This run uses the IHP SG13G2 PDK with a modified .lib file. The gates' delay, capacitance and power values were changed, so the results differ from those of the original IHP SG13G2. The other PDK files (.lef, .gds, wire RC) are unchanged.

File: config.mk
export PLATFORM = ihp-sg13g2
export DESIGN_NAME = inst_encoder
export DESIGN_NICKNAME = d
export VERILOG_FILES = /design/src/rtl/inst_encoder.sv
export SDC_FILE = /design/constraint.sdc
export NUM_CORES = 1
export LEC_CHECK = 0
export CORE_UTILIZATION = 44
export DETAILED_ROUTE_END_ITERATION = 8
export DONT_BUFFER_PORTS = 1
export LIB_FILES = /design/modified/sg13g2_stdcell_typ_1p20V_25C.lib
export SYNTH_ARGS = -nofsm -noshare
export SYNTH_HDL_FRONTEND = slang
export SYNTH_SLANG_ARGS = --single-unit
File: constraint.sdc
create_clock -name clk -period 4 [get_ports clk]
set_clock_uncertainty 0.1 [all_clocks]
set_input_delay 0.2 -clock clk [delete_from_list [all_inputs] [get_ports clk]]
set_output_delay 0.2 -clock clk [all_outputs]
set_load 0.01 [all_outputs]
File: src/rtl/inst_encoder.sv
// inst_encoder: packs a field bundle (opcode, rd, rs1, rs2, funct3, funct7,
// imm) into a 32-bit RV32I instruction word, flags bundles that cannot be
// encoded (emitting a NOP for them), and buffers results through a 2-entry
// skid (output register + skid register) so in_ready comes from a flop.
//
// Ports:
//   clk, reset              single clock, synchronous active-high reset
//   in_valid / in_ready     input handshake for the field bundle
//   in_opcode .. in_imm     instruction fields; in_imm is a full signed value
//   out_valid / out_ready   output handshake
//   out_inst, out_err       encoded word and "not encodable" flag
//   enc_count, err_count    saturating counts of drained good / bad words
module inst_encoder #(
  parameter int CNT_W = 16
) (
  input  logic             clk,
  input  logic             reset,
  input  logic             in_valid,
  output logic             in_ready,
  input  logic [6:0]       in_opcode,
  input  logic [4:0]       in_rd,
  input  logic [4:0]       in_rs1,
  input  logic [4:0]       in_rs2,
  input  logic [2:0]       in_funct3,
  input  logic [6:0]       in_funct7,
  input  logic [31:0]      in_imm,
  output logic             out_valid,
  input  logic             out_ready,
  output logic [31:0]      out_inst,
  output logic             out_err,
  output logic [CNT_W-1:0] enc_count,
  output logic [CNT_W-1:0] err_count
);

  localparam logic [6:0]  OP_R     = 7'b0110011;
  localparam logic [6:0]  OP_S     = 7'b0100011;
  localparam logic [6:0]  OP_IL    = 7'b0000011;
  localparam logic [6:0]  OP_I     = 7'b0010011;
  localparam logic [6:0]  OP_B     = 7'b1100011;
  localparam logic [6:0]  OP_LUI   = 7'b0110111;
  localparam logic [6:0]  OP_AUIPC = 7'b0010111;
  localparam logic [31:0] NOP      = 32'h00000013;

  function automatic logic [CNT_W-1:0] sat_inc(input logic [CNT_W-1:0] v);
    return (&v) ? v : v + {{(CNT_W-1){1'b0}}, 1'b1};
  endfunction

  logic signed [31:0] imm_s;
  logic               fits12;
  logic               fits13;
  logic [31:0]        inst_p0;
  logic               err_p0;

  logic               vld_p1;
  logic [31:0]        inst_p1;
  logic               err_p1;
  logic               skid_vld_p1;
  logic [31:0]        skid_inst_p1;
  logic               skid_err_p1;
  logic [CNT_W-1:0]   enc_cnt_q;
  logic [CNT_W-1:0]   err_cnt_q;

  logic accept;
  logic drain;
  logic out_free;

  // ---- stage p0: combinational encode of the presented bundle ----
  assign imm_s  = in_imm;
  assign fits12 = (imm_s >= -32'sd2048) && (imm_s <= 32'sd2047);
  assign fits13 = (imm_s >= -32'sd4096) && (imm_s <= 32'sd4095);

  always_comb begin
    inst_p0 = NOP;
    err_p0  = 1'b0;
    case (in_opcode)
      OP_R: inst_p0 = {in_funct7, in_rs2, in_rs1, in_funct3, in_rd, in_opcode};
      OP_IL: begin
        inst_p0 = {in_imm[11:0], in_rs1, in_funct3, in_rd, in_opcode};
        err_p0  = !fits12;
      end
      OP_I: begin
        inst_p0 = {in_imm[11:0], in_rs1, in_funct3, in_rd, in_opcode};
        err_p0  = !fits12;
        // Shift-immediates carry funct7 in imm[11:5]; only SLLI/SRLI/SRAI forms are legal.
        if (in_funct3 == 3'b001 && in_imm[11:5] != 7'b0000000)
          err_p0 = 1'b1;
        if (in_funct3 == 3'b101 && in_imm[11:5] != 7'b0000000 && in_imm[11:5] != 7'b0100000)
          err_p0 = 1'b1;
      end
      OP_S: begin
        inst_p0 = {in_imm[11:5], in_rs2, in_rs1, in_funct3, in_imm[4:0], in_opcode};
        err_p0  = !fits12;
      end
      OP_B: begin
        inst_p0 = {in_imm[12], in_imm[10:5], in_rs2, in_rs1, in_funct3,
                   in_imm[4:1], in_imm[11], in_opcode};
        err_p0  = !fits13 || in_imm[0];
      end
      OP_LUI, OP_AUIPC: begin
        inst_p0 = {in_imm[31:12], in_rd, in_opcode};
        err_p0  = (in_imm[11:0] != 12'h000);
      end
      default: err_p0 = 1'b1;
    endcase
    if (err_p0)
      inst_p0 = NOP;
  end

  assign in_ready = ~skid_vld_p1;
  assign accept   = in_valid && in_ready;
  assign drain    = vld_p1 && out_ready;
  assign out_free = !vld_p1 || out_ready;

  // ---- stage p1: output register, skid register and statistics ----
  always_ff @(posedge clk) begin
    if (reset) begin
      vld_p1      <= 1'b0;
      inst_p1     <= 32'h0;
      err_p1      <= 1'b0;
      skid_vld_p1 <= 1'b0;
      enc_cnt_q   <= '0;
      err_cnt_q   <= '0;
    end else begin
      if (drain) begin
        if (err_p1) err_cnt_q <= sat_inc(err_cnt_q);
        else        enc_cnt_q <= sat_inc(enc_cnt_q);
      end
      if (out_free) begin
        // The skid entry is older than anything on the input, so it goes first.
        if (skid_vld_p1) begin
          vld_p1      <= 1'b1;
          inst_p1     <= skid_inst_p1;
          err_p1      <= skid_err_p1;
          skid_vld_p1 <= 1'b0;
        end else if (accept) begin
          vld_p1  <= 1'b1;
          inst_p1 <= inst_p0;
          err_p1  <= err_p0;
        end else begin
          vld_p1 <= 1'b0;
        end
      end else if (accept) begin
        skid_vld_p1 <= 1'b1;
      end
    end
  end

  // Skid payload only matters while skid_vld_p1 is set, so it needs no reset.
  always_ff @(posedge clk) begin
    if (!out_free && accept) begin
      skid_inst_p1 <= inst_p0;
      skid_err_p1  <= err_p0;
    end
  end

  assign out_valid = vld_p1;
  assign out_inst  = inst_p1;
  assign out_err   = err_p1;
  assign enc_count = enc_cnt_q;
  assign err_count = err_cnt_q;

endmodule

File: ihp-sg13g2_excerpts/config.mk
# Excerpt of ihp-sg13g2/config.mk
# The design's config.mk overrides what is set with ?=.
export DONT_USE_CELLS += \
sg13g2_lgcp_1 \
sg13g2_sighold \
sg13g2_slgcp_1 \
sg13g2_dfrbp_2
export IO_PLACER_V ?= Metal2
export IO_PLACER_H ?= Metal3
export MIN_ROUTING_LAYER    ?= Metal2
export MAX_ROUTING_LAYER    ?= Metal5
File: ihp-sg13g2_excerpts/tech.lef
# Excerpt of ihp-sg13g2/lef/sg13g2_tech.lef
LAYER Metal2
  TYPE ROUTING ;
  DIRECTION VERTICAL ;
  PITCH 0.48 ;
  WIDTH 0.20 ;
END Metal2
LAYER Metal3
  TYPE ROUTING ;
  DIRECTION HORIZONTAL ;
  PITCH 0.42 ;
  WIDTH 0.20 ;
END Metal3
LAYER Metal4
  TYPE ROUTING ;
  DIRECTION VERTICAL ;
  PITCH 0.48 ;
  WIDTH 0.20 ;
END Metal4
LAYER Metal5
  TYPE ROUTING ;
  DIRECTION HORIZONTAL ;
  PITCH 0.42 ;
  WIDTH 0.20 ;
END Metal5
# Excerpt of ihp-sg13g2/lef/sg13g2_stdcell.lef
SITE CoreSite
  CLASS CORE ;
  SIZE 0.48 BY 3.78 ;
END CoreSite
File: ihp-sg13g2_excerpts/setRC.tcl
# Excerpt of ihp-sg13g2/setRC.tcl
# Resistance in kohm and capacitance in pF, per um of wire. Final timing uses extracted values instead.
set_layer_rc -layer Metal2 -resistance 2.53519E-03 -capacitance 1.69121E-04
set_layer_rc -layer Metal3 -resistance 1.54329E-03 -capacitance 1.82832E-04
set_layer_rc -layer Metal4 -resistance 6.31424E-04 -capacitance 1.66454E-04
set_layer_rc -layer Metal5 -resistance 6.84051E-04 -capacitance 8.57431E-05
set_wire_rc -signal -resistance 2.07259E-03 -capacitance 1.73072E-04
set_wire_rc -clock -resistance 2.48603E-03 -capacitance 1.44812E-04
File: ihp-sg13g2_excerpts/modified/cells.lib
/* Modified .lib (not the original IHP SG13G2 values) */
/* An excerpt, not the whole library; the values are the modified ones that the flow read. It holds,
   for a selection of cell families, the type with the most total area after synthesis (run 1). It
   also covers part of the worst setup path after layout (run 1). Delay tables are given for some
   arcs of that path, cut to the rows and columns near its slews and loads. Of an arc's conditions,
   only those that set its delay on the path are kept. The other tables are samples, cut to their
   first index points. Everything else is left out. */
/* /design/modified/sg13g2_stdcell_typ_1p20V_25C.lib (modified) */
library (sg13g2_stdcell_typ_1p20V_25C) {
  delay_model : table_lookup;
  capacitive_load_unit (1,pf);
  leakage_power_unit : "1pW";
  time_unit : "1ns";
  voltage_unit : "1V";
  nom_voltage : 1.2;
  power_lut_template (POWER_7x7ds1) {
    variable_1 : input_transition_time;
    variable_2 : total_output_net_capacitance;
  }
  lu_table_template (TIMING_DELAY_7x7ds1) {
    variable_1 : input_net_transition;
    variable_2 : total_output_net_capacitance;
  }
  power_lut_template (passive_POWER_7x1ds1) {
    variable_1 : input_transition_time;
  }
  cell (sg13g2_a21o_1) {
    area : 12.7008;
    pin (X) {
      direction : "output";
      function : "((A1*A2)+B1)";
      timing () {
        related_pin : "B1";
        timing_sense : positive_unate;
        timing_type : combinational;
        when : "(A1 * !A2)";
        cell_fall (TIMING_DELAY_7x7ds1) {
          index_1 ("0.0186, 0.0966, 0.174");
          index_2 ("0.001, 0.0234, 0.039");
          values ( \
            "0.108168, 0.185704, 0.228841", \
            "0.14706, 0.225042, 0.268561", \
            "0.17539, 0.255194, 0.298945" \
          );
        }
      }
    }
    pin (A1) {
      direction : "input";
      capacitance : 0.00380461;
      rise_capacitance : 0.00379397;
      fall_capacitance : 0.00381527;
    }
    pin (A2) {
      direction : "input";
      capacitance : 0.00393028;
      rise_capacitance : 0.00399195;
      fall_capacitance : 0.00386859;
    }
    pin (B1) {
      direction : "input";
      capacitance : 0.00368428;
      rise_capacitance : 0.00377434;
      fall_capacitance : 0.00359423;
    }
  }
  cell (sg13g2_a21oi_1) {
    area : 9.072;
    cell_leakage_power : 124.78;
    pin (Y) {
      direction : "output";
      function : "!((A1*A2)+B1)";
      internal_power () {
        related_pin : "B1";
        rise_power (POWER_7x7ds1) {
          index_1 ("0.0186, 0.0966");
          index_2 ("0.001, 0.0234, 0.039");
          values ( \
            "0.00315284, 0.00378189, 0.00372386", \
            "0.00306927, 0.00343201, 0.00349954" \
          );
        }
      }
    }
    pin (A1) {
      direction : "input";
      capacitance : 0.00421949;
      rise_capacitance : 0.00418029;
      fall_capacitance : 0.00425869;
    }
    pin (A2) {
      direction : "input";
      capacitance : 0.00426929;
      rise_capacitance : 0.00433415;
      fall_capacitance : 0.00420442;
    }
    pin (B1) {
      direction : "input";
      capacitance : 0.00402961;
      rise_capacitance : 0.00412832;
      fall_capacitance : 0.00393091;
    }
  }
  cell (sg13g2_and2_1) {
    area : 9.072;
    cell_leakage_power : 308.246;
    pin (X) {
      direction : "output";
      function : "(A*B)";
      timing () {
        related_pin : "A";
        timing_sense : positive_unate;
        timing_type : combinational;
        cell_rise (TIMING_DELAY_7x7ds1) {
          index_1 ("0.0186, 0.0966, 0.174");
          index_2 ("0.001, 0.0234");
          values ( \
            "0.0556899, 0.113469", \
            "0.0827292, 0.141326", \
            "0.100473, 0.159764" \
          );
        }
      }
    }
    pin (A) {
      direction : "input";
      capacitance : 0.00269511;
      rise_capacitance : 0.00269703;
      fall_capacitance : 0.00269318;
    }
    pin (B) {
      direction : "input";
      capacitance : 0.00268829;
      rise_capacitance : 0.00274487;
      fall_capacitance : 0.0026317;
    }
  }
  cell (sg13g2_buf_1) {
    area : 7.2576;
    cell_leakage_power : 153.341;
    pin (X) {
      direction : "output";
      function : "A";
    }
    pin (A) {
      direction : "input";
      capacitance : 0.0027387;
      rise_capacitance : 0.0027742;
      fall_capacitance : 0.0027032;
    }
  }
  cell (sg13g2_dfrbpq_1) {
    area : 48.9888;
    cell_leakage_power : 1066.98;
    pin (Q) {
      direction : "output";
      function : "IQ";
      timing () {
        related_pin : "CLK";
        timing_sense : non_unate;
        timing_type : rising_edge;
        cell_fall (TIMING_DELAY_7x7ds1) {
          index_1 ("0.0186, 0.0966");
          index_2 ("0.0234, 0.039, 0.0648");
          values ( \
            "0.221665, 0.258355, 0.318911", \
            "0.261664, 0.298499, 0.359023" \
          );
        }
      }
    }
    pin (CLK) {
      direction : "input";
      capacitance : 0.00373907;
      rise_capacitance : 0.00400862;
      fall_capacitance : 0.00342459;
      internal_power () {
        rise_power (passive_POWER_7x1ds1) {
          index_1 ("0.0186, 0.0966");
          values ( \
            "0.0119305, 0.0115133" \
          );
        }
      }
    }
    pin (D) {
      direction : "input";
      capacitance : 0.00191649;
      rise_capacitance : 0.00190287;
      fall_capacitance : 0.00193012;
    }
    pin (RESET_B) {
      direction : "input";
      capacitance : 0.00686699;
      rise_capacitance : 0.0068804;
      fall_capacitance : 0.00685581;
    }
    ff (IQ,IQN) {
      clear : "RESET_B'";
      clocked_on : "CLK";
      next_state : "D";
    }
  }
  cell (sg13g2_dlygate4sd3_1) {
    area : 16.3296;
    pin (X) {
      direction : "output";
      function : "A";
      timing () {
        related_pin : "A";
        timing_sense : positive_unate;
        timing_type : combinational;
        cell_fall (TIMING_DELAY_7x7ds1) {
          index_1 ("0.0186, 0.0966, 0.174");
          index_2 ("0.001, 0.0234");
          values ( \
            "0.402002, 0.489498", \
            "0.450324, 0.537794", \
            "0.490804, 0.578344" \
          );
        }
      }
    }
    pin (A) {
      direction : "input";
      capacitance : 0.00181712;
      rise_capacitance : 0.00179462;
      fall_capacitance : 0.00183962;
    }
  }
  cell (sg13g2_inv_1) {
    area : 5.4432;
    cell_leakage_power : 63.6332;
    pin (Y) {
      direction : "output";
      function : "!(A)";
      timing () {
        related_pin : "A";
        timing_sense : negative_unate;
        timing_type : combinational;
        cell_rise (TIMING_DELAY_7x7ds1) {
          index_1 ("0.0186, 0.0966, 0.174");
          index_2 ("0.039, 0.0648");
          values ( \
            "0.110198, 0.171583", \
            "0.148214, 0.209798", \
            "0.181664, 0.24592" \
          );
        }
      }
    }
    pin (A) {
      direction : "input";
      capacitance : 0.00349829;
      rise_capacitance : 0.00356142;
      fall_capacitance : 0.00343517;
    }
  }
  cell (sg13g2_mux2_1) {
    area : 18.144;
    cell_leakage_power : 532.092;
    pin (X) {
      direction : "output";
      function : "(!S*A0)+(S*A1)";
      timing () {
        related_pin : "A0";
        timing_sense : positive_unate;
        timing_type : combinational;
        cell_rise (TIMING_DELAY_7x7ds1) {
          index_1 ("0.0186, 0.0966, 0.174");
          index_2 ("0.001, 0.0234");
          values ( \
            "0.0948702, 0.179673", \
            "0.137516, 0.222718", \
            "0.166536, 0.252811" \
          );
        }
      }
    }
    pin (A0) {
      direction : "input";
      capacitance : 0.00289177;
      rise_capacitance : 0.00293593;
      fall_capacitance : 0.0028476;
    }
    pin (A1) {
      direction : "input";
      capacitance : 0.00299999;
      rise_capacitance : 0.00304398;
      fall_capacitance : 0.00295601;
    }
    pin (S) {
      direction : "input";
      capacitance : 0.00525232;
      rise_capacitance : 0.00530045;
      fall_capacitance : 0.00520419;
    }
  }
  cell (sg13g2_nand2_1) {
    area : 7.2576;
    cell_leakage_power : 132.43;
    pin (Y) {
      direction : "output";
      function : "!(A*B)";
    }
    pin (A) {
      direction : "input";
      capacitance : 0.00352083;
      rise_capacitance : 0.00357172;
      fall_capacitance : 0.00346995;
    }
    pin (B) {
      direction : "input";
      capacitance : 0.00363331;
      rise_capacitance : 0.00377716;
      fall_capacitance : 0.00348944;
    }
  }
  cell (sg13g2_nand3_1) {
    area : 9.072;
    pin (Y) {
      direction : "output";
      function : "!(A*B*C)";
      timing () {
        related_pin : "A";
        timing_sense : negative_unate;
        timing_type : combinational;
        cell_fall (TIMING_DELAY_7x7ds1) {
          index_1 ("0.174, 0.3294");
          index_2 ("0.039, 0.0648");
          values ( \
            "0.379074, 0.547218", \
            "0.453575, 0.627686" \
          );
        }
      }
    }
    pin (A) {
      direction : "input";
      capacitance : 0.00351332;
      rise_capacitance : 0.0035572;
      fall_capacitance : 0.00346944;
    }
    pin (B) {
      direction : "input";
      capacitance : 0.00367158;
      rise_capacitance : 0.00380019;
      fall_capacitance : 0.00354297;
    }
    pin (C) {
      direction : "input";
      capacitance : 0.00363459;
      rise_capacitance : 0.00378231;
      fall_capacitance : 0.00348687;
    }
  }
  cell (sg13g2_nor2_1) {
    area : 7.2576;
    cell_leakage_power : 100.337;
    pin (Y) {
      direction : "output";
      function : "!(A+B)";
      timing () {
        related_pin : "A";
        timing_sense : negative_unate;
        timing_type : combinational;
        cell_rise (TIMING_DELAY_7x7ds1) {
          index_1 ("0.0186, 0.0966, 0.174");
          index_2 ("0.001, 0.0234");
          values ( \
            "0.0335583, 0.138334", \
            "0.0524885, 0.163232", \
            "0.0627744, 0.184957" \
          );
        }
      }
    }
    pin (A) {
      direction : "input";
      capacitance : 0.00374004;
      rise_capacitance : 0.00370498;
      fall_capacitance : 0.00377509;
    }
    pin (B) {
      direction : "input";
      capacitance : 0.00359044;
      rise_capacitance : 0.00368111;
      fall_capacitance : 0.00349977;
    }
  }
  cell (sg13g2_o21ai_1) {
    area : 9.072;
    cell_leakage_power : 139.304;
    pin (Y) {
      direction : "output";
      function : "!((A1+A2)*B1)";
      timing () {
        related_pin : "B1";
        timing_sense : negative_unate;
        timing_type : combinational;
        when : "(!A1 * A2)";
        cell_rise (TIMING_DELAY_7x7ds1) {
          index_1 ("0.0186, 0.0966");
          index_2 ("0.001, 0.0234");
          values ( \
            "0.0238523, 0.0945153", \
            "0.0454927, 0.134003" \
          );
        }
      }
      internal_power () {
        related_pin : "B1";
        rise_power (POWER_7x7ds1) {
          index_1 ("0.0186, 0.0966");
          index_2 ("0.001, 0.0234");
          values ( \
            "0.0024166, 0.00314943", \
            "0.00219775, 0.00281263" \
          );
        }
      }
    }
    pin (A1) {
      direction : "input";
      capacitance : 0.00502361;
      rise_capacitance : 0.00516163;
      fall_capacitance : 0.00488559;
    }
    pin (A2) {
      direction : "input";
      capacitance : 0.00497749;
      rise_capacitance : 0.00525603;
      fall_capacitance : 0.00469895;
    }
    pin (B1) {
      direction : "input";
      capacitance : 0.00478235;
      rise_capacitance : 0.00491643;
      fall_capacitance : 0.00464826;
    }
  }
  cell (sg13g2_or4_1) {
    area : 14.5152;
    cell_leakage_power : 145.208;
    pin (X) {
      direction : "output";
      function : "(A+B+C+D)";
      timing () {
        related_pin : "A";
        timing_sense : positive_unate;
        timing_type : combinational;
        cell_rise (TIMING_DELAY_7x7ds1) {
          index_1 ("0.0186, 0.0966");
          index_2 ("0.001, 0.0234");
          values ( \
            "0.048636, 0.0987775", \
            "0.0796536, 0.129685" \
          );
        }
      }
    }
    pin (A) {
      direction : "input";
      capacitance : 0.00253609;
      rise_capacitance : 0.002549;
      fall_capacitance : 0.00252319;
    }
    pin (B) {
      direction : "input";
      capacitance : 0.00244721;
      rise_capacitance : 0.00248161;
      fall_capacitance : 0.00241282;
    }
    pin (C) {
      direction : "input";
      capacitance : 0.0024151;
      rise_capacitance : 0.00246506;
      fall_capacitance : 0.00236515;
    }
    pin (D) {
      direction : "input";
      capacitance : 0.00233464;
      rise_capacitance : 0.00243684;
      fall_capacitance : 0.00223245;
    }
  }
  cell (sg13g2_tiehi) {
    area : 7.2576;
    cell_leakage_power : 73.1633;
    pin (L_HI) {
      direction : "output";
      function : "1";
    }
  }
  cell (sg13g2_xnor2_1) {
    area : 14.5152;
    cell_leakage_power : 305.784;
    pin (Y) {
      direction : "output";
      function : "!(A^B)";
      timing () {
        related_pin : "A";
        timing_sense : non_unate;
        timing_type : combinational;
        cell_rise (TIMING_DELAY_7x7ds1) {
          index_1 ("0.0186, 0.0966");
          index_2 ("0.001, 0.0234, 0.039");
          values ( \
            "0.0451488, 0.154724, 0.229368", \
            "0.0680084, 0.181424, 0.25637" \
          );
        }
      }
    }
    pin (A) {
      direction : "input";
      capacitance : 0.00590288;
      rise_capacitance : 0.00593773;
      fall_capacitance : 0.00586803;
    }
    pin (B) {
      direction : "input";
      capacitance : 0.00534273;
      rise_capacitance : 0.00536509;
      fall_capacitance : 0.00532036;
    }
  }
}
# results with the modified .lib
After elaboration in Yosys (flattened, before gate mapping)
Cells that the tools add are included.
{ "classes": {"n_bitwise": 4, "addsub": 2, "n_eq_ne": 10, "reduce_logical": 26, "mul": 0, "n_div": 0, "mux": 11, "order_cmp": 4, "n_shift": 0} }
{ "op_table": {"columns": ["operator", "n"], "rows": [
  ["32-bit case mux with 5 select lines", 1],
  ["32-bit two-way mux", 3],
  ["16-bit by 1-bit adder with 16-bit output, second input constant", 2],
  ["32-bit by 12-bit greater-or-equal comparator with 1-bit output, second input constant", 1],
  ["32-bit by 13-bit greater-or-equal comparator with 1-bit output, second input constant", 1],
  ["32-bit by 12-bit <= comparator with 1-bit output, second input constant", 1],
  ["32-bit by 13-bit <= comparator with 1-bit output, second input constant", 1],
  ["16-bit AND reduction", 2],
  ["7-bit by 6-bit == test with 1-bit output, second input constant", 3],
  ["7-bit by 5-bit == test with 1-bit output, second input constant", 2],
  ["12-bit nonzero test", 1],
  ["1-bit logical AND", 8],
  ["2-bit OR reduction", 4],
  ["7-bit by 2-bit == test with 1-bit output, second input constant", 1],
  ["7-bit == test, second input constant", 1],
  ["7-bit by 6-bit != test with 1-bit output, second input constant", 1],
  ["7-bit nonzero test", 1],
  ["1-bit two-way mux", 6],
  ["3-bit AND reduction", 2],
  ["1-bit case mux with 5 select lines", 1],
  ["1-bit zero test", 4],
  ["1-bit NOT", 4],
  ["3-bit by 1-bit == test with 1-bit output, second input constant", 1],
  ["3-bit == test, second input constant", 1],
  ["other kinds (3)", 4]
]} }
{ "totals": {"reg_bits": 100, "latchBits": 0, "ram_bits": 0, "in_bits": 68, "mem_count": 0, "mem_bits_ro": 0, "output_inout_bits": 67} }

Longest topological paths before layout
Gate-level depths: netlist (run 1).
{ "logic_depth": {"depth_word": 9, "mapped_depth": 10, "depth_no_buf": 6} }

Least setup slack after synthesis (run 1)
OpenSTA, ideal clock, no wires.
{ "synth_timing": {"kind": "input to register", "from": "input port in_opcode[3]", "to": "register skid_err_p1", "path_slack_ps": 2378, "n_path_buf": 4, "t_arrival_ps": 1400, "stages": 10, "cell_sequence": "nand3b_1 buf_4 nor3_2 o21ai_1 a21o_2 buf_8 nand4_1 buf_4 buf_8 and2_1"} }
{ "synth_between": {"elab_chain_cells": 3, "elab_cells_between_ends": 10, "cone_classes": "eq/ne: 7; mux: 1; reduce/logical: 2"} }
{ "synth_rtl": {"columns": ["element", "line", "rtl"], "rows": [
  ["start: declaration", "20", "input logic [6:0] in_opcode,"],
  ["7-bit by 6-bit == test with 1-bit output, or another cell as far along", "75", "case (in_opcode)"],
  ["2-bit OR reduction, on equally long branches", null, null],
  ["1-bit case mux with 5 select lines (*)", "75", null],
  ["end signal: assignment", "152", "skid_err_p1 <= err_p0;"],
  ["end: declaration", "59", "logic skid_err_p1;"]
]} }
Mark *: on every way between the ends. The rest lies on a longest branch, timed or not.
A chain may end at the register's enable or synchronous reset.

Worst setup path in the final report (run 1)
{ "layout_timing": {"from": "register skid_vld_p1", "to": "register skid_inst_p1[15]"} }
{ "layout_between": {"elab_chain_cells": 3} }
{ "layout_rtl": {"columns": ["element", "line", "rtl"], "rows": [
  ["start: declaration", "57", "logic skid_vld_p1;"],
  ["start signal: assignment", "120", "skid_vld_p1 <= 1'b0;"],
  ["start signal: assignment", "134", "skid_vld_p1 <= 1'b0;"],
  ["start signal: assignment", "143", "skid_vld_p1 <= 1'b1;"],
  ["1-bit NOT", "109", "assign in_ready = ~skid_vld_p1;"],
  ["named net in_ready", "19", "output logic in_ready,"],
  ["1-bit logical AND", "110", "assign accept = in_valid && in_ready;"],
  ["1-bit logical AND", "150", "if (!out_free && accept) begin"],
  ["end signal: assignment", "151", "skid_inst_p1 <= inst_p0;"],
  ["end: declaration", "58", "logic [31:0] skid_inst_p1;"]
]} }
The timed path passes the listed nets, and every way through them passes these cells.

Cells and area after synthesis (run 1), for the excerpt's cell types
{ "synth_cell_usage": {"columns": ["lib_cell", "n", "total_area_um2"], "rows": [
  ["dfrbpq_1", 95, 4653.9],
  ["a21oi_1", 47, 426.4],
  ["o21ai_1", 47, 426.4],
  ["nand2_1", 54, 391.9],
  ["nand3_1", 34, 308.4],
  ["nor2_1", 40, 290.3],
  ["inv_1", 41, 223.2],
  ["or4_1", 15, 217.7],
  ["buf_1", 27, 196.0],
  ["xnor2_1", 13, 188.7],
  ["and2_1", 16, 145.2],
  ["a21o_1", 10, 127.0],
  ["mux2_1", 4, 72.6],
  ["tiehi", 1, 7.3],
  ["other types (24)", 185, 2319.7],
  ["total", 629, 9994.7]
]} }

Slew, load and delay along the final worst setup path (run 1)
Loads are pin plus wire capacitance. Wire resistance can move a delay away from a plain table lookup.
{ "layout_launch": {"kind": "register to register", "launch_clk_at_ns": 0.3709} }
{ "layout_path_arcs": {"columns": ["lib_cell", "arc", "edges", "input_wire_delay_ns", "input_transition_ns", "fanout", "output_load_pF", "cell_delay_ns"], "rows": [
  ["dfrbpq_1", "CLK to Q", "rise to fall", 0.0000, 0.0360, 8, 0.0441, 0.2789],
  ["inv_1", "A to Y", "fall to rise", 0.0004, 0.1482, 8, 0.0642, 0.2319],
  ["nand3_1", "A to Y", "rise to fall", 0.0004, 0.2310, 7, 0.0474, 0.4614],
  ["buf_1", "A to X", "fall to fall", 0.0009, 0.4505, 6, 0.0365, 0.2688],
  ["a21o_1", "B1 to X", "fall to fall", 0.0008, 0.1365, 1, 0.0051, 0.1760],
  ["o21ai_1", "B1 to Y", "fall to rise", 0.0000, 0.0416, 1, 0.0073, 0.0515],
  ["o21ai_1", "B1 to Y", "rise to fall", 0.0001, 0.1003, 1, 0.0048, 0.0650],
  ["dlygate4sd3_1", "A to X", "fall to fall", 0.0000, 0.0683, 1, 0.0044, 0.4459]
]} }
{ "layout_capture": {"t_arrival_ns": 2.3531, "t_required_ns": 4.1481, "path_slack_ns": 1.7950} }

# results with the modified .lib
==> results.json, run 1 <==
{
  "die_width_microns": 186,
  "synthCells": 629,
  "required_ns": 4.15,
  "die_height_microns": 186,
  "hold_viol_final": 0,
  "cts_buffers": 17,
  "fmax_ghz": 0.454,
  "ir_drop_uv": 2890,
  "cts.sinks": 95,
  "setup_tns_ns": 0,
  "powerDensity_mw_per_mm2": 243,
  "start_util_pct": 45.1,
  "finish.utilization_pct": 54.1,
  "drive_above_1_share_pct": 4.08,
  "cts_setup_buffers": 0,
  "taps": 0,
  "synth_area_leaders": "dfrbpq_1, a21oi_1, o21ai_1",
  "grt_pass1_wl_microns": 36300,
  "outcome": "complete, but fails checks",
  "drc": 0,
  "cts_buffer_depth": 2,
  "portBuffers": 0,
  "max_slew.worst_pin.slew_ns": 0.501,
  "synth-seq-area-share_pct": 46.6,
  "period_needed_ns": 2.20,
  "crit_arrival_ns": 2.35,
  "detail_route.wl_per_cell_microns": 31.1,
  "yosys.area.top_type_share_pct": 46.6,
  "yosysMostFrequentCell": "dfrbpq_1",
  "period_share_pct": 55.1,
  "grtUsageTotal_pct": 9.44,
  "worstSetupPathType": "flop to flop",
  "post-dp-hpwl_microns": 18000,
  "slew_viol_final": 0,
  "vias": 5126,
  "leakage_nw": 938,
  "ant_nets": 0,
  "firstDrtPassIters": 4,
  "clock_latency_ns": 0.37,
  "yosys_warnings": 1,
  "drv_fanout": 1,
  "synth_area_sq_mm": 0.0100,
  "grt_max_degree": 68,
  "synth_common_cells": "dfrbpq_1, nand2_1, a21oi_1, o21ai_1, inv_1",
  "yosysTopAreaCell": "dfrbpq_1",
  "grt_antenna_before_repair": 0,
  "post_cts_resize_count": 0,
  "max_cap_viol_count": 0,
  "syn_to_final_growth_pct": 19.9,
  "vias_per_cell": 6.53,
  "overflow": 0,
  "first_global_vias": 5089,
  "synth-seq-cells": 95,
  "drtIter0Drc": 364,
  "yosys.cell_types.count": 38,
  "min_path_type": "input pin to flop",
  "io_pins": 135,
  "antenna_cells": 0,
  "htree_levels": 4,
  "cp-start-kind": "flop",
  "dieArea_sq_mm": 0.0345,
  "nNetsFinal": 854,
  "rsz0062_at_grt": "false",
  "synth-main-ff-cell": "dfrbpq_1",
  "critPathMaxFanout": 8,
  "crit_path_end_kind": "flop",
  "cts_tree": "done",
  "cts-root-buf": "buf_8",
  "syn_area_per_cell_sq_um": 15.9,
  "relSlewSlack_pct": 80.0,
  "place_congestion": 0.553,
  "wl_microns": 24400,
  "violations": "fanout limit",
  "num_rows": 39,
  "setup_viol": 0,
  "clkTransAtPathRegs_ns": 0.04,
  "fillers": 1186,
  "core_sq_mm": 0.0221
}
## report_power, final
part | total (mW) | internal (mW) | switching (mW)
sequential | 1.45 | 1.43 | 0.0232
combinational | 0.168 | 0.0817 | 0.0859
clock | 1.29 | 0.947 | 0.340
total | 2.91 | 2.46 | 0.449
## critical path, stage by stage, from the launching register on
cell	delay, ns
dfrbpq_1	0.28
inv_1	0.23
nand3_1	0.46
buf_1	0.27
a21o_1	0.18
o21ai_1	0.05
o21ai_1	0.06
dlygate4sd3_1	0.45
## flip-flops by register name, indices dropped and copies added (netlist names)
register and count:
out_valid 1, skid_err_p1 1, enc_count 16, out_inst 30
out_err 1, skid_vld_p1 1, err_count 16, skid_inst_p1 29
## final timing paths
path / cells after the start / start / end / slack [ns]
setup / recovery: 7 / skid_vld_p1$_SDFFE_PP0P_ / skid_inst_p1[15]$_DFFE_PP_ / 1.80
setup reg to reg: 7 / skid_vld_p1$_SDFFE_PP0P_ / skid_inst_p1[15]$_DFFE_PP_ / 1.80
hold reg to reg: 2 / skid_inst_p1[31]$_DFFE_PP_ / skid_inst_p1[31]$_DFFE_PP_ / 0.22
hold / removal: 2 / in_rs2[1] / skid_inst_p1[21]$_DFFE_PP_ / 0.001
## cell usage in the layout, fill, tap and decap left out, types with 6 or more instances in the layout
master	synthesis	final
nor4_2	7	7
inv_1	41	42
nand4_1	18	18
nor2_1	40	40
dfrbpq_1	95	95
nor4_1	16	16
a21o_1	10	10
o21ai_1	47	47
a21oi_1	47	47
buf_1	27	46
and3_1	10	10
nand2b_1	7	7
nand2_1	54	54
a22oi_1	23	23
buf_16	1	16
xnor2_1	13	13
a221oi_1	21	21
nor2b_1	6	6
dlygate4sd3_1	0	50
tiehi	1	95
nor3_1	19	19
and2_1	16	16
xor2_1	12	12
nand3_1	34	34
or4_1	15	15
## per-layer routing
metal / part of all wire (%) / GRT usage (%) / wire [microns] / vias up
Metal1: - / - / - / 2529
Metal2: 51 / 23.7 / 12500 / 2402
Metal3: 44 / 14.3 / 10600 / 193
Metal4: 5.2 / 0.768 / 1270 / 2
Metal5: 0.053 / 0 / 13 / -
## area by class of cell
cell class	count	area, sq um	area share (%)
clock buffers	17	749	6.25
clock inverters	1	5.44	0.0454
inverters	41	223	1.86
multi-input cells	439	4510	37.6
flip-flops and latches	95	4650	38.8
tie cells	96	697	5.81
repair buffers	96	1150	9.59
## what timing repair did
action / 4_1_cts / 5_1_grt
setup endpoints to repair: 0 / 0
hold buffers: 50 / 0
endpoints found under the hold margin: 90 / 0
## cell families after synthesis
kind of cell	count (synthesis)	share of synthesized area (%)
buffers and inverters	93	8.17
other	2	0.145
multiplexers	4	0.726
XOR/XNOR	25	3.63
flip-flops	95	46.6
AO/OA/AOI/OAI	150	15.6
AND/OR/NAND/NOR	260	25.1
## per-stage QoR
step	hold slack [ns]	area (sq um)	total power, mW	instances	setup slack (ns)
detailed placement	0.199	10300	1.58	706	1.78
floorplan	0.190	10700	1.57	723	2.38
global route	0.0104	12000	2.98	785	1.69
global placement	0.197	10300	1.58	706	1.83
finish	0.00137	12000	2.91	785	1.80
CTS	0.00356	11900	2.92	774	1.38
Note: power is estimated with default switching activity, not from simulation.
==> run 2, diff against run 1 <==
==> constraint.sdc (replaced) <==
create_clock -name clk -period 1.93 [get_ports clk]
set_clock_uncertainty 0.1 [all_clocks]
set_input_delay 0.0965 -clock clk [delete_from_list [all_inputs] [get_ports clk]]
set_output_delay 0.0965 -clock clk [all_outputs]
set_load 0.01 [all_outputs]
# results with the modified .lib
==> run 2 against run 1 <==
Effect of this change: the flow still finishes with violations (fanout limit); sequential share of layout area shrank 2.8 points; cell count grew 7.8%; flip-flop and latch count is the same; worst hold slack gained 0.0058 ns; first-iteration DRC count grew 0.27%; fmax grew 17%; setup slack lost 1.7 ns; register-to-register slack lost 1.7 ns; die area is the same; critical path depth is the same; largest power group unchanged.
==> results.json, run 2 (synthesis results as in run 1) <==
{
  "drv_fanout": 1,
  "first_global_vias": 5332,
  "start_util_pct": 45.1,
  "grt_pass1_wl_microns": 38300,
  "antenna_cells": 0,
  "wl_metal2_microns": 13000,
  "period_needed_ns": 1.88,
  "metal3RoutedLength_microns": 10900,
  "critPathMaxFanout": 5,
  "slew_viol_final": 0,
  "grtUsageTotal_pct": 9.80,
  "powerDensity_mw_per_mm2": 470,
  "timing.hold.ws_ns": 0.00721,
  "setup_tns_ns": 0,
  "vias_per_cell": 6.39,
  "cts_buffer_depth": 2,
  "hold_viol_final": 0,
  "die_width_microns": 186,
  "overflow": 0,
  "routed-wl-metal4_microns": 1410,
  "crit_path_end_kind": "flop",
  "rsz0062_at_grt": "true",
  "nNetsFinal": 915,
  "core_sq_mm": 0.0221,
  "dieArea_sq_mm": 0.0345,
  "period_share_pct": 97.3,
  "portBuffers": 0,
  "largest_reg_flops": 30,
  "outcome": "complete, but fails checks",
  "detail_route.wl_per_cell_microns": 29.9,
  "max_cap_viol_count": 0,
  "htree_levels": 4,
  "finish.utilization_pct": 58.3,
  "dp_slack_ns": 0.0300,
  "place_congestion": 0.545,
  "setup_ws_ns": 0.0515,
  "cp-start-kind": "flop",
  "grt_max_degree": 40,
  "place_inst": 721,
  "drive_above_1_share_pct": 5.79,
  "taps": 0,
  "die_height_microns": 186,
  "min_path_type": "input pin to flop",
  "syn_to_final_growth_pct": 29.2,
  "layout_commonest_cell": "dlygate4sd3_1",
  "cts_tree": "done",
  "setup_viol": 0,
  "ir_drop_uv": 6260,
  "crit_arrival_ns": 2.02,
  "clock_latency_ns": 0.37,
  "grt_antenna_before_repair": 0,
  "io_pins": 135,
  "wl_microns": 25300,
  "fmax_ghz": 0.532,
  "num_rows": 39,
  "cts_buffers": 17,
  "cts-root-buf": "buf_8",
  "drc": 0,
  "violations": "fanout limit",
  "post-dp-hpwl_microns": 18000,
  "place_area_sq_mm": 0.0105,
  "firstDrtPassIters": 5,
  "drtIter0Drc": 365,
  "leakage_nw": 874,
  "cts.sinks": 95,
  "required_ns": 2.07,
  "instances_no_fill": 846,
  "clkTransAtPathRegs_ns": 0.04,
  "worstSetupPathType": "flop to flop",
  "finalInstanceArea_sq_mm": 0.0129,
  "mostFrequentLayoutCells": "dlygate4sd3_1, tiehi, dfrbpq_1",
  "vias": 5408,
  "relSlewSlack_pct": 83.0,
  "ant_nets": 0,
  "finalPower_mw": 6.07,
  "max_slew.worst_pin.slew_ns": 0.427
}
## run 2: cell types whose count changed in the layout (fill, tap and decap cells not counted), sizes merged
cell and delta:
dlygate4sd3 +46, buf +15
## run 2: path summary, 6_finish.rpt
kind                                                 start  cells past startpoint                         end  slack (ns)
worst max-delay path             enc_count[1]$_SDFFE_PP0P_                      7  enc_count[14]$_SDFFE_PP0P_        0.05
worst min-delay path                          in_opcode[4]                      3  skid_inst_p1[31]$_DFFE_PP_       0.007
worst max register to register   enc_count[1]$_SDFFE_PP0P_                      7  enc_count[14]$_SDFFE_PP0P_        0.05
worst min register to register  skid_inst_p1[26]$_DFFE_PP_                      2  skid_inst_p1[26]$_DFFE_PP_        0.22
## run 2: critical path, stage by stage (launching register included)
cell and delay (ns):
dfrbpq_1 0.28, and3_1 0.16, nand3_1 0.17, nor3_1 0.20, nand3_1 0.15, mux2_1 0.20, nor2b_1 0.08, dlygate4sd3_1 0.41
## run 2: final cells by class
type | instances | area, sq um
clock inverters | 1 | 5.44
clock buffers | 17 | 749
flip-flops and latches | 95 | 4660
fillers | 1197 | 9230
repair buffers | 157 | 2060
multi-input cells | 439 | 4530
tie cells | 96 | 697
inverters | 41 | 223
## run 2: power by group
group / switching, mW / internal, mW
logic: 0.179 / 0.208
registers: 0.0452 / 2.97
clock network: 0.711 / 1.96
## run 2: what timing repair did
action | CTS | global route
setup buffers | 0 | 6
hold buffers | 96 | 0
endpoints found under the hold margin | 94 | 0
endpoints found under the setup margin | 0 | 22
resized for setup | 0 | 11
## run 2: layer usage
| layer | share of wire, % | GRT usage (%) | up-vias |
|---|---|---|---|
| Metal5 | 0.032 | 0 | - |
| Metal4 | 5.6 | 0.625 | 2 |
| Metal3 | 43 | 15.1 | 238 |
| Metal2 | 51 | 24.6 | 2520 |
| Metal1 | - | - | 2648 |
==> run 3, diff against run 2 <==
--- a/config.mk
+++ b/config.mk
@@ -9,6 +9,8 @@
 export DETAILED_ROUTE_END_ITERATION = 8
 export DONT_BUFFER_PORTS = 1
 export LIB_FILES = /design/modified/sg13g2_stdcell_typ_1p20V_25C.lib
+export PLACE_DENSITY_LB_ADDON = 0.15
+export SETUP_SLACK_MARGIN = 0.15
 export SYNTH_ARGS = -nofsm -noshare
 export SYNTH_HDL_FRONTEND = slang
 export SYNTH_SLANG_ARGS = --single-unit
# results with the modified .lib
==> run 3 against run 2 <==
Effect of this change: cell count shrank 2.0%; die area is the same; critical path depth grew 3; sequential share of layout area grew 0.50 points; highest routed layer is now Metal4; sequential power is essentially flat; setup slack gained 0.094 ns; the run still ends with fanout limit unresolved; combinational power grew 7.2%.
==> results.json, run 3 (synthesis results as in run 1) <==
{
  "setup_ws_ns": 0.145,
  "vias": 5217,
  "worst_hold_startpoint": "in_imm[2]",
  "cts.sinks": 95,
  "drive_above_1_share_pct": 6.43,
  "cts-root-buf": "buf_8",
  "routed-wl-metal4_microns": 1050,
  "dieArea_sq_mm": 0.0345,
  "seqPwrFrac_pct": 49.4,
  "grt_max_degree": 69,
  "firstDrtPassIters": 5,
  "cts_buffers": 17,
  "overflow": 0,
  "setup_tns_ns": 0,
  "fmax_ghz": 0.560,
  "ir_drop_uv": 5330,
  "ant_nets": 0,
  "core_sq_mm": 0.0221,
  "grt_antenna_before_repair": 1,
  "worstSetupPathType": "input pin to flop",
  "grtUsageTotal_pct": 9.52,
  "cts_buffer_depth": 2,
  "p_sw_mw": 0.938,
  "period_share_pct": 92.5,
  "taps": 0,
  "leakage_nw": 880,
  "post-dp-hpwl_microns": 18100,
  "clock_latency_ns": 0.37,
  "clkTransAtPathRegs_ns": 0.04,
  "slew_viol_final": 0,
  "switching_share_pct": 15.4,
  "cp-start-kind": "input pin",
  "powerDensity_mw_per_mm2": 479,
  "largest_reg_flops": 30,
  "crit_path_end_kind": "flop",
  "nNetsFinal": 893,
  "die_height_microns": 186,
  "cts_tree": "done",
  "wl_metal2_microns": 13100,
  "ff2ff_setup_slack_ns": 0.22,
  "start_util_pct": 45.1,
  "holdPathStages": 4,
  "outcome": "complete, but fails checks",
  "metal3RoutedLength_microns": 11000,
  "power.internal_mw": 5.16,
  "syn_to_final_growth_pct": 27.4,
  "required_ns": 2.08,
  "htree_levels": 4,
  "num_rows": 39,
  "crit_arrival_ns": 1.93,
  "power_frac_clock_pct": 43.8,
  "max_cap_viol_count": 0,
  "portBuffers": 0,
  "drc": 0,
  "combPwrFrac_pct": 6.8,
  "crit_slowest_cell": "dlygate4sd3_1",
  "r2r_end": "enc_count[8]$_SDFFE_PP0P_",
  "io_pins": 135,
  "dp_slack_ns": 0.0950,
  "rsz0062_at_grt": "true",
  "relSlewSlack_pct": 84.9,
  "holdPathEnd": "out_inst[22]$_SDFFE_PP0P_",
  "max_slew.worst_pin.slew_ns": 0.378,
  "violations": "fanout limit",
  "fillers": 1211,
  "drtIter0Drc": 349,
  "mostFrequentLayoutCells": "dfrbpq_1, tiehi, dlygate4sd3_1",
  "critPathMaxFanout": 7,
  "critPathLaunch": "in_opcode[3]",
  "place_congestion": 0.571,
  "wl_microns": 25100,
  "cp_top_family": "buffers and inverters",
  "r2r_cells": 7,
  "vias_per_cell": 6.29,
  "detail_route.wl_per_cell_microns": 30.3,
  "r2r-start": "enc_count[1]$_SDFFE_PP0P_",
  "period_needed_ns": 1.78,
  "critPathBufInv": 4,
  "die_width_microns": 186,
  "setup_viol": 0,
  "min_path_type": "input pin to flop",
  "critical-path-max-stage-delay_ns": 0.46,
  "grt_pass1_wl_microns": 36600,
  "first_global_vias": 5149,
  "worstPathCellList": "nand3b_1, buf_2, nor2_2, nand3_1, nand4_1, buf_4, buf_1, nor2_1, a221oi_1, dlygate4sd3_1",
  "hold_viol_final": 0,
  "drv_fanout": 3
}
run 3: cell types whose count changed in the layout (fill, tap and decap cells not counted), sizes merged:
cell         before  now
antennanp         0    5
dlygate4sd3      96   75
buf              78   77
run 3: layer usage:
metal   part of all wire [%]  global-route usage (%)  vias to the layer above
Metal1                     -                       -                     2613
Metal2                    52                    24.1                     2444
Metal3                    44                    14.5                      160
Metal4                   4.2                   0.508                        0
Metal5                     0                       0                        -
run 3: how the worst max path moves through the flow:
stage | end | slack (ns) | cells past startpoint
detailed placement | out_inst[7]$_SDFFE_PP0P_ | 0.1 | 7
floorplan | skid_err_p1$_DFFE_PP_ | 0.41 | 10
finish | out_inst[4]$_SDFFE_PP0P_ | 0.15 | 10
CTS | skid_inst_p1[6]$_DFFE_PP_ | 0.17 | 6
global route | out_inst[29]$_SDFFE_PP0P_ | 0.11 | 9
global placement | out_inst[8]$_SDFFE_PP0P_ | 0.14 | 7
run 3: worst reg2reg max path, stage delays in order, from the launching register on:
cell	delay, ns
dfrbpq_1	0.29
and3_1	0.16
nand3_1	0.21
nor4_1	0.36
buf_2	0.25
nor4_1	0.06
xnor2_1	0.09
nor2_1	0.05
run 3: area by class of cell:
cell class / count / area (sq um) / share of cell area [%]
flip-flops and latches: 95 / 4650 / 36.6
repair buffers: 135 / 1830 / 14.4
multi-input cells: 439 / 4550 / 35.7
tie cells: 96 / 697 / 5.47
clock buffers: 17 / 749 / 5.89
diodes: 5 / 27.2 / 0.214
inverters: 41 / 223 / 1.75
clock inverters: 1 / 5.44 / 0.0428
run 3: power by group through the flow:
stage | sequential [mW] | combinational [mW] | clock, mW
after floorplan | 3.03 | 0.233 | 0
after global placement | 3.04 | 0.233 | 0
after detailed placement | 3.05 | 0.235 | 0
after CTS | 3.01 | 0.354 | 2.71
after global routing | 3.02 | 0.445 | 2.78
final | 3.01 | 0.415 | 2.67
run 3: repair_timing:
action                     4_1_cts  5_1_grt
setup buffers                    0        7
resized for setup                0       10
hold buffers                    70        8
setup endpoints to repair        0       13
hold endpoints to repair        95       53
run 3: through the flow:
stage / instances / util (%) / total power [mW] / area, sq um / hold slack (ns)
after floorplan: 723 / - / 3.26 / 10700 / 0.112
after global placement: 721 / 47.3 / 3.28 / 10500 / 0.117
after detailed placement: 721 / 47.3 / 3.28 / 10500 / 0.0937
after CTS: 809 / 55.9 / 6.07 / 12400 / -0.326
after global routing: 829 / 57.5 / 6.24 / 12700 / 0.00779
final: 829 / 57.5 / 6.09 / 12700 / 0.00929
